`config.mk`:
```
export PLATFORM = asap7
export DESIGN_NAME = counter_sequencer_flat
export DESIGN_NICKNAME = d
export VERILOG_FILES = /design/src/rtl/counter_pkg.sv /design/src/rtl/counter_sequencer_if.sv /design/src/rtl/counter_sequencer_tick_divider.sv /design/src/rtl/counter_sequencer.sv /design/src/flat_wrapper.sv
export SDC_FILE = /design/constraint.sdc
export NUM_CORES = 1
export LEC_CHECK = 0
export BUFFER_PORTS_ARGS = -buffer_cell BUFx2_ASAP7_75t_R
export CORE_AREA = 2 2 11.8 19.2
export CORNER = TC
export DETAILED_ROUTE_END_ITERATION = 6
export DIE_AREA = 0 0 13.8 21.2
export SKIP_LAST_GASP = 1
export SLEW_MARGIN = 20
export SYNTH_ARGS = -nofsm -noshare
export SYNTH_HDL_FRONTEND = slang
export SYNTH_HIERARCHICAL = 1
export SYNTH_MINIMUM_KEEP_SIZE = 0
export SYNTH_SLANG_ARGS = --single-unit
```
`constraint.sdc`:
```
# times in ps, capacitances in fF
create_clock -name clk -period 510 [get_ports clk]
set_input_delay 76.5 -clock clk [delete_from_list [all_inputs] [get_ports clk]]
set_output_delay 76.5 -clock clk [all_outputs]
set_load 2 [all_outputs]
```
`src/rtl/counter_pkg.sv`:
```
// Shared encodings for the counter sequencer: command opcodes, FSM states and reset defaults.
package counter_pkg;

    localparam int DEF_WIDTH = 8;
    localparam int DEF_PRE_W = 8;

    // Target resets to all ones so a bare START from reset runs to the top of the range.
    localparam logic [DEF_WIDTH-1:0] PRESET_RST = '0;
    localparam logic [DEF_WIDTH-1:0] TARGET_RST = '1;

    typedef enum logic [1:0] {
        OP_SET_PRESET = 2'b00,
        OP_SET_TARGET = 2'b01,
        OP_START      = 2'b10,
        OP_STOP       = 2'b11
    } cmd_op_t;

    typedef enum logic [1:0] {
        ST_IDLE    = 2'b00,
        ST_PRELOAD = 2'b01,
        ST_RUN     = 2'b10,
        ST_DONE    = 2'b11
    } seq_state_t;

    function automatic logic is_active(input seq_state_t s);
        return (s == ST_PRELOAD) || (s == ST_RUN);
    endfunction

endpackage

```
`src/rtl/counter_sequencer_if.sv`:
```
// Command port of the counter sequencer.
// Handshake: a command transfers on a rising clk edge where cmd_valid && cmd_ready;
// the master holds cmd_op/cmd_data stable while cmd_valid is high and not yet accepted.
interface counter_sequencer_if
    import counter_pkg::*;
#(
    parameter int WIDTH = DEF_WIDTH
) ();

    logic             cmd_valid;
    logic             cmd_ready;
    cmd_op_t          cmd_op;
    logic [WIDTH-1:0] cmd_data;

    modport master (
        output cmd_valid,
        output cmd_op,
        output cmd_data,
        input  cmd_ready
    );

    modport slave (
        input  cmd_valid,
        input  cmd_op,
        input  cmd_data,
        output cmd_ready
    );

endinterface

```
`src/rtl/counter_sequencer_tick_divider.sv`:
```
// Prescaler: while run is high, tick pulses once every period+1 cycles; clear restarts the phase.
module tick_divider #(
    parameter int PRE_W = 8
) (
    input  logic             clk,
    input  logic             rst_n,
    input  logic             clear,
    input  logic             run,
    input  logic [PRE_W-1:0] period,
    output logic             tick
);

    logic [PRE_W-1:0] pre_cnt_q;
    logic [PRE_W-1:0] pre_cnt_d;

    assign tick = run && (pre_cnt_q == period);

    always_comb begin
        pre_cnt_d = pre_cnt_q;
        if (clear || tick) begin
            pre_cnt_d = '0;
        end else if (run) begin
            pre_cnt_d = pre_cnt_q + PRE_W'(1);
        end
    end

    always_ff @(posedge clk or negedge rst_n) begin
        if (!rst_n) begin
            pre_cnt_q <= '0;
        end else begin
            pre_cnt_q <= pre_cnt_d;
        end
    end

endmodule

```
`src/rtl/counter_sequencer.sv`:
```
// Control stage for an 8-bit loadable up-counter: command decode, prescaled ticks,
// shadow count with target compare, one-shot or auto-reload runs.
module counter_sequencer
    import counter_pkg::*;
#(
    parameter int WIDTH = DEF_WIDTH,
    parameter int PRE_W = DEF_PRE_W
) (
    input  logic                clk,
    input  logic                rst_n,
    counter_sequencer_if.slave  cmd,
    input  logic [PRE_W-1:0]    prescale,
    input  logic                auto_reload,
    input  logic                out_req,
    output logic                load,
    output logic [WIDTH-1:0]    load_value,
    output logic                enable,
    output logic                oe,
    output logic                busy,
    output logic                done,
    output seq_state_t          dbg_state
);

    localparam logic [WIDTH-1:0] PRESET_INIT = {WIDTH{PRESET_RST[0]}};
    localparam logic [WIDTH-1:0] TARGET_INIT = {WIDTH{TARGET_RST[0]}};

    seq_state_t       state_q;
    seq_state_t       state_d;
    logic [WIDTH-1:0] preset_q;
    logic [WIDTH-1:0] preset_d;
    logic [WIDTH-1:0] target_q;
    logic [WIDTH-1:0] target_d;
    logic [WIDTH-1:0] shadow_q;
    logic [WIDTH-1:0] shadow_d;
    logic [WIDTH-1:0] load_value_q;
    logic [WIDTH-1:0] load_value_d;
    logic [PRE_W-1:0] prescale_q;
    logic [PRE_W-1:0] prescale_d;
    logic             auto_reload_q;
    logic             auto_reload_d;
    logic             load_q;
    logic             load_d;
    logic             enable_q;
    logic             enable_d;
    logic             done_q;
    logic             done_d;
    logic             busy_q;
    logic             busy_d;

    logic             cmd_ready;
    logic             cmd_acc;
    logic             start_acc;
    logic             stop_acc;
    logic             set_preset_acc;
    logic             set_target_acc;
    logic             running;
    logic             div_tick;
    logic             tick;
    logic             hit;
    logic [WIDTH-1:0] shadow_inc;

    // ---------------- command decode ----------------
    assign cmd_ready      = (state_q != ST_PRELOAD);
    assign cmd.cmd_ready  = cmd_ready;
    assign cmd_acc        = cmd.cmd_valid && cmd_ready;
    assign start_acc      = cmd_acc && (cmd.cmd_op == OP_START);
    assign stop_acc       = cmd_acc && (cmd.cmd_op == OP_STOP);
    assign set_preset_acc = cmd_acc && (cmd.cmd_op == OP_SET_PRESET);
    assign set_target_acc = cmd_acc && (cmd.cmd_op == OP_SET_TARGET);

    assign preset_d = set_preset_acc ? cmd.cmd_data : preset_q;
    assign target_d = set_target_acc ? cmd.cmd_data : target_q;

    // ---------------- prescaler and shadow compare ----------------
    // The divider already runs in PRELOAD so that, with prescale=0, the first
    // enable lands on the very first RUN cycle.
    assign running = is_active(state_q);

    tick_divider #(
        .PRE_W (PRE_W)
    ) u_tick_divider (
        .clk    (clk),
        .rst_n  (rst_n),
        .clear  (start_acc || stop_acc),
        .run    (running),
        .period (prescale_q),
        .tick   (div_tick)
    );

    // A START/STOP accepted on a tick cycle swallows that tick entirely.
    assign tick       = div_tick && !start_acc && !stop_acc;
    assign shadow_inc = shadow_q + WIDTH'(1);
    assign hit        = tick && (shadow_inc == target_q);

    // ---------------- FSM: state register ----------------
    always_ff @(posedge clk or negedge rst_n) begin
        if (!rst_n) begin
            state_q <= ST_IDLE;
        end else begin
            state_q <= state_d;
        end
    end

    // ---------------- FSM: next state ----------------
    always_comb begin
        state_d = state_q;
        unique case (state_q)
            ST_IDLE: begin
                if (start_acc) begin
                    state_d = ST_PRELOAD;
                end
            end
            ST_PRELOAD, ST_RUN: begin
                state_d = ST_RUN;
                if (stop_acc) begin
                    state_d = ST_IDLE;
                end else if (start_acc) begin
                    state_d = ST_PRELOAD;
                end else if (hit) begin
                    state_d = auto_reload_q ? ST_PRELOAD : ST_DONE;
                end
            end
            ST_DONE: begin
                if (stop_acc) begin
                    state_d = ST_IDLE;
                end else if (start_acc) begin
                    state_d = ST_PRELOAD;
                end
            end
            default: state_d = ST_IDLE;
        endcase
    end

    // ---------------- FSM: outputs ----------------
    always_comb begin
        load_d        = 1'b0;
        load_value_d  = load_value_q;
        enable_d      = tick;
        done_d        = hit;
        shadow_d      = tick ? shadow_inc : shadow_q;
        prescale_d    = prescale_q;
        auto_reload_d = auto_reload_q;
        busy_d        = is_active(state_d);

        if (start_acc) begin
            prescale_d    = prescale;
            auto_reload_d = auto_reload;
        end

        // Entering PRELOAD (fresh start, restart or auto-reload) loads the preset.
        if (state_d == ST_PRELOAD) begin
            load_d       = 1'b1;
            load_value_d = preset_q;
            shadow_d     = preset_q;
        end
    end

    always_ff @(posedge clk or negedge rst_n) begin
        if (!rst_n) begin
            preset_q      <= PRESET_INIT;
            target_q      <= TARGET_INIT;
            shadow_q      <= '0;
            load_value_q  <= '0;
            prescale_q    <= '0;
            auto_reload_q <= 1'b0;
            load_q        <= 1'b0;
            enable_q      <= 1'b0;
            done_q        <= 1'b0;
            busy_q        <= 1'b0;
        end else begin
            preset_q      <= preset_d;
            target_q      <= target_d;
            shadow_q      <= shadow_d;
            load_value_q  <= load_value_d;
            prescale_q    <= prescale_d;
            auto_reload_q <= auto_reload_d;
            load_q        <= load_d;
            enable_q      <= enable_d;
            done_q        <= done_d;
            busy_q        <= busy_d;
        end
    end

    assign load       = load_q;
    assign load_value = load_value_q;
    assign enable     = enable_q;
    assign done       = done_q;
    assign busy       = busy_q;
    assign oe         = out_req || (state_q != ST_IDLE);
    assign dbg_state  = state_q;

endmodule

```
`src/flat_wrapper.sv`:
```
// flat-port wrapper written by rule: the top's interface ports become plain ports
module counter_sequencer_flat import counter_pkg::*;
#(
    parameter int WIDTH = DEF_WIDTH,
    parameter int PRE_W = DEF_PRE_W
)
  (clk, rst_n, prescale, auto_reload, out_req, load, load_value, enable, oe, busy, done, dbg_state, cmd_cmd_valid, cmd_cmd_op, cmd_cmd_data, cmd_cmd_ready);
  counter_sequencer_if #(.WIDTH(WIDTH)) cmd_i ();
  input  logic clk;
  input  logic rst_n;
  input  logic [PRE_W-1:0] prescale;
  input  logic auto_reload;
  input  logic out_req;
  output logic load;
  output logic [WIDTH-1:0] load_value;
  output logic enable;
  output logic oe;
  output logic busy;
  output logic done;
  output seq_state_t dbg_state;
  input wire logic [$bits(cmd_i.cmd_valid)-1:0] cmd_cmd_valid;
  input wire logic [$bits(cmd_i.cmd_op)-1:0] cmd_cmd_op;
  input wire logic [$bits(cmd_i.cmd_data)-1:0] cmd_cmd_data;
  output wire logic [$bits(cmd_i.cmd_ready)-1:0] cmd_cmd_ready;
  assign cmd_i.cmd_valid = cmd_cmd_valid;
  assign cmd_i.cmd_op = cmd_cmd_op;
  assign cmd_i.cmd_data = cmd_cmd_data;
  assign cmd_cmd_ready = cmd_i.cmd_ready;
  counter_sequencer #(.WIDTH(WIDTH), .PRE_W(PRE_W)) u_core (.clk(clk), .rst_n(rst_n), .cmd(cmd_i), .prescale(prescale), .auto_reload(auto_reload), .out_req(out_req), .load(load), .load_value(load_value), .enable(enable), .oe(oe), .busy(busy), .done(done), .dbg_state(dbg_state));
endmodule
```
==> run_results.csv, run 1 <==
group,metric,value,unit
global_route,grtUsageTotal,3.55,%
placed_design,dp_cells,504,
critical_path,crit_buf_inv,4,
clock_network,cts.clk_slew.worst_paths,29,ps
placed_design,dp_hpwl,671,microns
critical_path,end_kind,"flop",
sta,finalHoldViolCount,0,
detailed_routing,drt_iter0_drc,83,
finish,stdcell_count,513,
die,die-height,21.2,microns
global_route,grt_pass1_vias,2685,
min_path,holdPathStages,2,
synth,syn_area,43.6,sq um
clock_network,clock_sinks,55,
synth,syn_area_per_cell,0.148,sq um
critical_path,crit_arrival,527,ps
synth,post-synth-top-count-cell,"DFFASRHQNx1",
clock_network,clock_latency,60,ps
clock_network,cts_tree,"built",
sta,setup_violations,0,
clock_network,cts_buffers,5,
synth,ys_ff_latch,55,
die,num_rows,63,
critical_path,crit_fanout,12,
power_and_ir_drop,ir_worst_vdd,2.05,mV
critical_path,crit_path_start_kind,"flop",
placed_design,io_buffers,38,
critical_path,critPathTopFamily,"simple AND/OR/NAND/NOR gates",
finish,design_area,52.9,sq um
finish,area_growth,21.2,%
detailed_routing,vias,2777,
synth,seq_area_frac_synth,47.8,%
critical_path,crit_top_cell,"INVx1",
synth,ys_warn_count,34,
finish,n_fill_cell,784,
critical_path,r2r_start,"u_core/dbg_state[0]$_DFF_PN0_",
clock_network,clock_path_buffers,2,
critical_path,slowest_delay,72,ps
sta,fmax,2070,MHz
critical_path,worstRegToRegCells,11,
global_route,grt_first_pass_wirelength,1.36,mm
clock_network,cts-root-buf,"BUFx4",
synth,ys.flop_type,"DFFASRHQNx1",
sta,clock_skew,4.76,ps
die,pin_count,39,
critical_path,crit_type,"flop to flop",
sta,relSlewSlack,48.4,%
synth,syn-instance-count,295,
detailed_routing,drc,0,
die,initial_core_util,26.4,%
synth,yosysTopAreaCell,"DFFASRHQNx1",
synth,yosys-top-cells-count,"55 x DFFASRHQNx1, 39 x INVx1, 33 x AO21x1",
critical_path,regToRegEndpoint,"u_core/shadow_q[3]$_DFFE_PN0P_",
power_and_ir_drop,p_leak,31.4,nW
min_path,worstHoldStart,"cmd_cmd_data[3]",
finish,fin_util,32.0,%
clock_network,htree_num_levels,2,
critical_path,slowest_stage,"DFFASRHQNx1",
detailed_routing,ant_nets,0,
placed_design,placed_area,51.7,sq um
placed_design,routabilityCongestion,0.506,
detailed_routing,wire_per_inst,1.67,microns
sta,rsz0062_at_grt,"no",
sta,worst_pin_slew,165,ps
global_route,grt-ovfl-total,0,
die,die_area,293,sq um
detailed_routing,vias_per_cell,5.41,
sta,layout_min_cycle_time,484,ps
synth,synth_top_cell_area_share,47.8,%
synth,async_flop_share,100,%
synth,post_synth_num_cell_types,30,
die,die_w,13.8,microns
critical_path,cp.required,553,ps
detailed_routing,drt_pre_antenna_iters,4,
finish,diodes,0,
finish,drive_gt1_share,27.6,%
global_route,grt_max_degree,34,
min_path,hold_end,"u_core/preset_q[3]$_DFFE_PN0P_",
die,coreArea,165,sq um
detailed_routing,wirelength,856,microns
critical_path,path_cells,"XNOR2x2 > INVx1 > AND5x1 > NAND2x1 > INVx1 > INVx1 > AO211x2 > OR5x1 > OA31x2 > INVx4 > OA21x2",
power_and_ir_drop,power_density,10500,nW/um^2
sta,setup-tns-final,0,ps
critical_path,r2r_slack,26,ps
sta,post-route-period-util,94.9,%
outcome,status,"finished, final reports clean",
min_path,hold_path_class,"input port to flop",
flow_run,drv_cap,0,
synth,synthTopCellsByArea,"DFFASRHQNx1 48%, AO21x1 6.6%, XOR2x2 6.6%, NOR2x1 5.0%, XNOR2x2 4.0%",
finish,nNetsFinal,409,
sta,slew_violations,0,
flip-flops by register name (all words and copies together) (netlist names):
register	flops
u_core/load_value	8
u_core/dbg_state	2
u_core/enable	1
u_core/shadow_q	8
u_core/target_q	8
u_core/load	1
u_core/busy	1
u_core/prescale_q	8
u_core/preset_q	8
u_core/auto_reload_q	1
u_core/done	1
u_core/u_tick_divider/pre_cnt_q	8
power breakdown:
group / switching [mW] / internal, mW / total (mW)
clock network: 0.0398 / 0.0320 / 0.0717
registers: 0.0467 / 0.180 / 0.227
logic: 0.119 / 0.139 / 0.258
worst max-delay path by stage:
stage	slack, ps	cells after the start	to	from
final	26	11	u_core/shadow_q[3]$_DFFE_PN0P_	u_core/dbg_state[0]$_DFF_PN0_
after global routing	10	11	u_core/shadow_q[3]$_DFFE_PN0P_	u_core/dbg_state[0]$_DFF_PN0_
after CTS	6	11	u_core/shadow_q[3]$_DFFE_PN0P_	u_core/dbg_state[0]$_DFF_PN0_
after detailed placement	3	11	u_core/shadow_q[3]$_DFFE_PN0P_	u_core/dbg_state[0]$_DFF_PN0_
after global placement	9	11	u_core/shadow_q[3]$_DFFE_PN0P_	u_core/dbg_state[0]$_DFF_PN0_
after floorplan	62	13	u_core/load_value[4]$_DFFE_PN0P_	u_core/dbg_state[1]$_DFF_PN0_
through the flow:
stage,setup WS [ps],hold WS (ps),power [mW]
4_1_cts,6.16,32.5,0.560
2_1_floorplan,62.3,49.8,0.446
5_1_grt,10.0,30.5,0.581
3_5_place_dp,3.36,65.9,0.490
6_report,26.0,34.3,0.557
3_3_place_gp,8.69,66.0,0.486
final cells by class:
cell class	instances	area, sq um	share of cell area (%)
Clock buffer	7	0.860	1.63
Clock inverter	1	0.0875	0.166
Inverter	40	1.79	3.39
Multi-Input combinational cell	186	20.0	37.8
Sequential cell	55	20.8	39.4
Tap cell	126	3.67	6.95
Tie cell	55	2.41	4.55
Timing Repair Buffer	43	3.21	6.07
layer usage:
| layer | global-route usage (%) | vias up | part of all wire, % | wire (microns) |
|---|---|---|---|---|
| M1 | - | 1091 | - | - |
| M2 | 7.12 | 1539 | 38 | 326 |
| M3 | 7.34 | 125 | 50 | 430 |
| M4 | 1.41 | 22 | 7.2 | 62 |
| M5 | 1.39 | 0 | 4.3 | 37 |
| M6 | 0 | 0 | 0 | 0 |
| M7 | 0 | - | 0 | 0 |
logic make-up after synthesis:
kind of cell           share of synthesized area (%)
XOR/XNOR                                        10.7
flip-flops                                      47.8
buffers and inverters                           6.72
other                                          0.201
AND/OR/NAND/NOR                                 21.4
AO/OA/AOI/OAI                                   13.3
layout by cell type (no fill, tap or decap):
cell type / Yosys / final
AND2x2: 8 / 8
AND3x1: 12 / 12
AND3x2: 1 / 1
AND4x1: 4 / 4
AND5x1: 4 / 4
AO211x2: 1 / 1
AO21x1: 33 / 33
AOI21x1: 9 / 9
BUFx2: 8 / 38
BUFx3: 1 / 5
BUFx4: 0 / 5
BUFx8: 0 / 2
DFFASRHQNx1: 55 / 55
INVx1: 39 / 39
INVx4: 0 / 2
NAND2x1: 18 / 18
NAND3x1: 2 / 2
NOR2x1: 25 / 25
NOR3x1: 1 / 1
OA211x2: 1 / 1
OA21x2: 8 / 8
OA31x2: 1 / 2
OAI21x1: 4 / 4
OR2x2: 5 / 5
OR3x1: 8 / 8
OR4x1: 5 / 5
OR5x1: 6 / 6
TIEHIx1: 2 / 55
XNOR2x2: 11 / 11
XOR2x2: 18 / 18
repair_timing:
item                                    CTS  global route
resized for setup                         1             1
endpoints found under the setup margin    2             2
cloned                                    0             1
setup buffers                             0             0
hold buffers                              0             0
hold endpoints to repair                  0             0
pin swaps                                 0             1
Note: power is estimated with default switching activity, not from simulation.
==> inputs of run 2 (changes only) <==
ABC_AREA = 1   (was default)
CORE_AREA = 2 2 12.4 20.3   (was 2 2 11.8 19.2)
DIE_AREA = 0 0 14.4 22.3   (was 0 0 13.8 21.2)
==> run_results.csv, run 2 <==
group,metric,value,unit
critical_path,crit_arrival,510,ps
critical_path,critPathTopFamily,"simple AND/OR/NAND/NOR gates",
synth,post_synth_num_cell_types,31,
power_and_ir_drop,power.clock.fraction,10.7,%
detailed_routing,wire_per_inst,1.71,microns
sta,rsz0062_at_grt,"no",
critical_path,crit_path_start_kind,"flop",
synth,yosysTopAreaCell,"DFFASRHQNx1",
detailed_routing,m3RoutedLength,586,microns
synth,yosys-top-cells-count,"55 x DFFASRHQNx1, 50 x INVx1, 50 x NOR2x1",
clock_network,clock_latency,61,ps
power_and_ir_drop,power_density,11700,nW/um^2
sta,relSlewSlack,52.2,%
sta,finalHoldViolCount,0,
critical_path,crit_type,"flop to flop",
power_and_ir_drop,p_sw_share,46.3,%
critical_path,slowest_delay,91,ps
clock_network,clock_path_buffers,2,
synth,post-synth-top-count-cell,"DFFASRHQNx1",
global_route,grt_max_degree,29,
power_and_ir_drop,p_seq_share,34.7,%
detailed_routing,wirelength,986,microns
synth,synth_top_cell_area_share,42.1,%
critical_path,end_kind,"flop",
placed_design,io_buffers,38,
power_and_ir_drop,p_int,0.371,mW
detailed_routing,vias_per_cell,5.25,
synth,ys_ff_latch,55,
synth,synthTopCellsByArea,"DFFASRHQNx1 42%, NOR2x1 8.8%, NAND2x1 7.2%, AO21x1 6.0%, AOI21x1 5.2%",
die,die_area,321,sq um
sta,setup_violations,0,
global_route,grt-ovfl-total,0,
detailed_routing,drt_pre_antenna_iters,2,
clock_network,cts_resized,0,
die,num_rows,67,
synth,syn_area,49.6,sq um
outcome,status,"finished, final reports clean",
synth,ys_warn_count,34,
sta,slew_violations,0,
placed_design,routabilityCongestion,0.549,
synth,synth_comb_area_leader,"simple AND/OR/NAND/NOR gates",
critical_path,path_cells,"XOR2x1 > NAND2x1 > NOR2x1 > NAND2x2 > NOR2x1 > INVx1 > AOI21x1 > NAND2x1 > NOR2x1 > NAND2x1 > NOR2x1 > NAND2x2 > NOR2x1 > AOI21x1 > BUFx3 > NOR2x2 > INVx2 > AO21x1",
critical_path,slowest_stage,"DFFASRHQNx1",
power_and_ir_drop,p_total,0.692,mW
detailed_routing,drt_iter0_drc,34,
die,initial_core_util,26.6,%
synth,synth_xor_area_share,7.94,%
sta,post-route-period-util,91.5,%
min_path,hold_path_class,"input port to async pin",
global_route,grtUsageTotal,3.81,%
power_and_ir_drop,switchingPower,0.320,mW
clock_network,postCtsHoldBufs,0,
sta,clock_skew,5.33,ps
synth,ys.flop_type,"DFFASRHQNx1",
flow_run,drv_cap,0,
clock_network,cts_tree,"built",
detailed_routing,wl_m2,311,microns
finish,drive_gt1_share,20.8,%
global_route,grt_first_pass_wirelength,1.60,mm
die,die_w,14.4,microns
clock_network,cts-root-buf,"BUFx4",
synth,synth-adder-area-share,0,%
critical_path,crit_buf_inv,3,
synth,synth_compound_area_share,15.7,%
sta,worst_pin_slew,153,ps
synth,syn_area_per_cell,0.141,sq um
die,die-height,22.3,microns
critical_path,crit_top_cell,"NOR2x1",
sta,setup-tns-final,0,ps
detailed_routing,m4_wirelength,38,microns
placed_design,dp_hpwl,817,microns
sta,fmax,2140,MHz
finish,diodes,0,
critical_path,crit_fanout,11,
finish,area_growth,19.5,%
synth,syn-instance-count,351,
detailed_routing,drc,0,
die,pin_count,39,
power_and_ir_drop,comb_power_share,54.7,%
critical_path,cp.required,554,ps
finish,nNetsFinal,465,
clock_network,cts.clk_slew.worst_paths,33,ps
detailed_routing,vias,3029,
synth,async_flop_share,100,%
clock_network,post-cts-setup-buffer-count,0,
power_and_ir_drop,p_leak,34.3,nW
clock_network,clock_sinks,55,
finish,final_cell_mix,"55 x DFFASRHQNx1, 55 x TIEHIx1, 50 x INVx1, 50 x NOR2x1, 41 x NAND2x1",
sta,layout_min_cycle_time,467,ps
detailed_routing,ant_nets,0,
power_and_ir_drop,ir_worst_vdd,2.78,mV
clock_network,htree_num_levels,2,
global_route,grt_pass1_vias,3109,
synth,synth_simple_gate_area_share,27.3,%
die,coreArea,187,sq um
synth,seq_area_frac_synth,42.1,%
clock_network,cts_buffers,5,
run 2: layer usage:
layer | vias to the layer above | part of all wire (%) | track usage (%)
M5 | 0 | 5.0 | 1.35
M1 | 1204 | - | -
M7 | - | 0 | 0
M6 | 0 | 0 | 0
M4 | 39 | 3.9 | 0.885
M2 | 1701 | 32 | 6.54
M3 | 85 | 59 | 9.32
run 2: through the flow:
| stage | worst slack [ps] | cells | instance area (sq um) | utilization (%) | hold slack (ps) |
|---|---|---|---|---|---|
| 5_1_grt | 26.1 | 577 | 59.2 | 31.7 | 25.8 |
| 6_report | 43.3 | 577 | 59.2 | 31.7 | 29.6 |
| 3_3_place_gp | 57.6 | 569 | 58.1 | 31.1 | 59.1 |
| 4_1_cts | 44.1 | 577 | 59.2 | 31.7 | 28.6 |
| 2_1_floorplan | 69.9 | 404 | 51.9 | - | 49.8 |
| 3_5_place_dp | 49.6 | 569 | 58.1 | 31.1 | 58.5 |
run 2: layout make-up:
cell class / count / area, sq um
Clock buffer: 6 / 0.714
Clock inverter: 2 / 0.437
Fill cell: 895 / 127
Inverter: 54 / 2.43
Multi-Input combinational cell: 228 / 25.3
Sequential cell: 55 / 20.8
Tap cell: 134 / 3.91
Tie cell: 55 / 2.41
Timing Repair Buffer: 43 / 3.21
run 2: cell families after synthesis:
logic type | after synthesis
buffers and inverters | 66
xor gates and xnor gates | 24
DFF | 55
and+or+nand+nor | 130
other | 2
AOI/OAI and AO/OA | 74
run 2: power groups by stage:
stage               clock (mW)  combinational [mW]  sequential, mW
CTS                     0.0756               0.381           0.241
detailed placement           0               0.379           0.245
global route            0.0786               0.398           0.244
global placement             0               0.376           0.245
finish                  0.0739               0.378           0.240
floorplan                    0               0.337           0.230
run 2: worst paths after layout:
check | start | end | slack (ps) | depth (start not counted)
max | u_core/u_tick_divider/pre_cnt_q[0]$_DFFE_PN0P_ | u_core/load_value[4]$_DFFE_PN0P_ | 43 | 18
min | rst_n | u_core/done$_DFF_PN0_ | 30 | 1
max reg2reg | u_core/u_tick_divider/pre_cnt_q[0]$_DFFE_PN0P_ | u_core/load_value[4]$_DFFE_PN0P_ | 43 | 18
min reg2reg | u_core/load_value[0]$_DFFE_PN0P_ | u_core/load_value[0]$_DFFE_PN0P_ | 57 | 1
max in group asynchronous | rst_n | u_core/prescale_q[7]$_DFFE_PN0P_ | 368 | 2
min in group clk | prescale[7] | u_core/prescale_q[7]$_DFFE_PN0P_ | 30 | 2
==> inputs of run 3 (changes only) <==
CORE_AREA = 1.2 1.2 11.6 19.5   (was 2 2 12.4 20.3)
CTS_CLUSTER_DIAMETER = 5   (was default)
DIE_AREA = 0 0 12.8 20.7   (was 0 0 14.4 22.3)
==> run_results.csv, run 3 (synthesized netlist as in run 2, its figures left out) <==
group,metric,value,unit
outcome,status,"finished, final reports clean",
flow_run,drv_cap,0,
power_and_ir_drop,p_int,0.365,mW
critical_path,slowest_delay,90,ps
die,pin_count,39,
clock_network,cts_buffers,5,
finish,diodes,0,
detailed_routing,vias_per_cell,5.32,
critical_path,path_cells,"XOR2x1 > NAND2x1 > NOR2x1 > NAND2x2 > NOR2x1 > INVx1 > AOI21x1 > NAND2x1 > NOR2x1 > NAND2x1 > NOR2x1 > NAND2x2 > NOR2x1 > AOI21x1 > BUFx3 > NOR2x2 > INVx2 > AO21x1",
finish,final_cell_mix,"55 x DFFASRHQNx1, 55 x TIEHIx1, 50 x INVx1, 50 x NOR2x1, 41 x NAND2x1",
sta,finalHoldViolCount,0,
power_and_ir_drop,p_seq_share,35.2,%
critical_path,r2r_slack,45,ps
sta,clock_skew,5.36,ps
finish,nNetsFinal,465,
critical_path,r2r_start,"u_core/u_tick_divider/pre_cnt_q[0]$_DFFE_PN0P_",
clock_network,clock_latency,61,ps
detailed_routing,ant_nets,0,
sta,relSlewSlack,51.1,%
clock_network,cts_resized,0,
sta,fin_ws,45.3,ps
critical_path,crit_type,"flop to flop",
power_and_ir_drop,switchingPower,0.320,mW
detailed_routing,wl_m2,290,microns
sta,post-route-period-util,91.1,%
die,die_area,265,sq um
power_and_ir_drop,p_leak,34.1,nW
critical_path,cp.required,555,ps
clock_network,cts-root-buf,"BUFx4",
detailed_routing,m4_wirelength,43,microns
clock_network,clock_sinks,55,
detailed_routing,drt_pre_antenna_iters,4,
clock_network,post-cts-setup-buffer-count,0,
critical_path,worstRegToRegCells,18,
critical_path,slowest_stage,"DFFASRHQNx1",
power_and_ir_drop,p_total,0.684,mW
critical_path,end_kind,"flop",
critical_path,crit_arrival,510,ps
placed_design,routabilityCongestion,0.525,
placed_design,place_ws,52.3,ps
sta,worst_pin_slew,156,ps
sta,rsz0062_at_grt,"no",
sta,slew_violations,0,
power_and_ir_drop,comb_power_share,54.9,%
finish,area_growth,18.9,%
critical_path,crit_end,"u_core/load_value[5]$_DFFE_PN0P_",
clock_network,clock_path_buffers,2,
placed_design,io_buffers,38,
placed_design,dp_hpwl,786,microns
sta,fmax,2150,MHz
finish,fin_util,31.6,%
finish,drive_gt1_share,20.8,%
placed_design,placed_area,58.1,sq um
die,initial_core_util,26.6,%
die,num_rows,67,
die,die_w,12.8,microns
detailed_routing,drc,0,
die,die-height,20.7,microns
min_path,hold_path_class,"input port to flop",
global_route,grt_first_pass_wirelength,1.56,mm
clock_network,cts_tree,"built",
critical_path,crit_path_start_kind,"flop",
finish,design_area,58.9,sq um
power_and_ir_drop,power.clock.fraction,9.9,%
critical_path,cp-startpoint,"u_core/u_tick_divider/pre_cnt_q[0]$_DFFE_PN0P_",
clock_network,cts.clk_slew.worst_paths,33,ps
global_route,grt-ovfl-total,0,
global_route,grtUsageTotal,4.55,%
sta,setup-tns-final,0,ps
sta,setup_violations,0,
clock_network,htree_num_levels,2,
power_and_ir_drop,p_sw_share,46.7,%
global_route,grt_max_degree,31,
detailed_routing,drt_iter0_drc,61,
critical_path,crit_fanout,11,
die,coreArea,187,sq um
critical_path,crit_top_cell,"NOR2x1",
detailed_routing,vias,3072,
sta,layout_min_cycle_time,465,ps
global_route,grt_pass1_vias,3138,
critical_path,regToRegEndpoint,"u_core/load_value[5]$_DFFE_PN0P_",
detailed_routing,wire_per_inst,1.66,microns
power_and_ir_drop,power_density,11600,nW/um^2
detailed_routing,wirelength,960,microns
power_and_ir_drop,ir_worst_vdd,2.78,mV
detailed_routing,m3RoutedLength,582,microns
clock_network,postCtsHoldBufs,0,
finish,n_fill_cell,889,
-- run 3: final cells by class --
type	instances	area, sq um	area share [%]
Sequential cell	55	20.8	35.4
Tap cell	134	3.91	6.63
Clock inverter	3	0.335	0.569
Clock buffer	5	0.510	0.866
Timing Repair Buffer	43	3.21	5.45
Tie cell	55	2.41	4.08
Inverter	54	2.43	4.13
Multi-Input combinational cell	228	25.3	42.9
-- run 3: power groups by stage --
stage / sequential (mW) / combinational [mW] / clock (mW)
floorplan: 0.230 / 0.337 / 0
CTS: 0.242 / 0.379 / 0.0697
global placement: 0.245 / 0.374 / 0
detailed placement: 0.246 / 0.377 / 0
global route: 0.245 / 0.395 / 0.0729
finish: 0.241 / 0.376 / 0.0681
-- run 3: worst min-delay path by stage --
stage / to / depth (start not counted) / slack (ps) / startpoint
finish: u_core/prescale_q[5]$_DFFE_PN0P_ / 2 / 30 / prescale[5]
global route: u_core/prescale_q[5]$_DFFE_PN0P_ / 2 / 27 / prescale[5]
CTS: u_core/prescale_q[6]$_DFFE_PN0P_ / 2 / 29 / prescale[6]
detailed placement: u_core/load_value[0]$_DFFE_PN0P_ / 1 / 57 / u_core/load_value[0]$_DFFE_PN0P_
global placement: u_core/load_value[0]$_DFFE_PN0P_ / 1 / 57 / u_core/load_value[0]$_DFFE_PN0P_
floorplan: u_core/target_q[0]$_DFFE_PN1P_ / 0 / 50 / rst_n
-- run 3: worst max-delay path, delay by kind of cell (launching register included) --
kind / cells / cell delay, ps
compound gates: 3 / 56
xor+xnor: 1 / 36
buf+inv: 3 / 75
flops: 1 / 90
simple gates: 11 / 188
-- run 3: per-layer routing --
layer / part of all wire (%) / global-route usage, % / up-vias
M2: 30 / 7.94 / 1720
M1: - / - / 1205
M5: 4.5 / 1.33 / 0
M3: 61 / 11.3 / 109
M7: 0 / 0 / -
M6: 0 / 0 / 0
M4: 4.5 / 0.972 / 38
-- run 3: stage by stage --
| stage | cells | hold slack, ps |
|---|---|---|
| after global placement | 569 | 57.2 |
| final | 577 | 30.5 |
| after floorplan | 404 | 49.8 |
| after global routing | 577 | 27.4 |
| after CTS | 577 | 28.9 |
| after detailed placement | 569 | 57.1 |
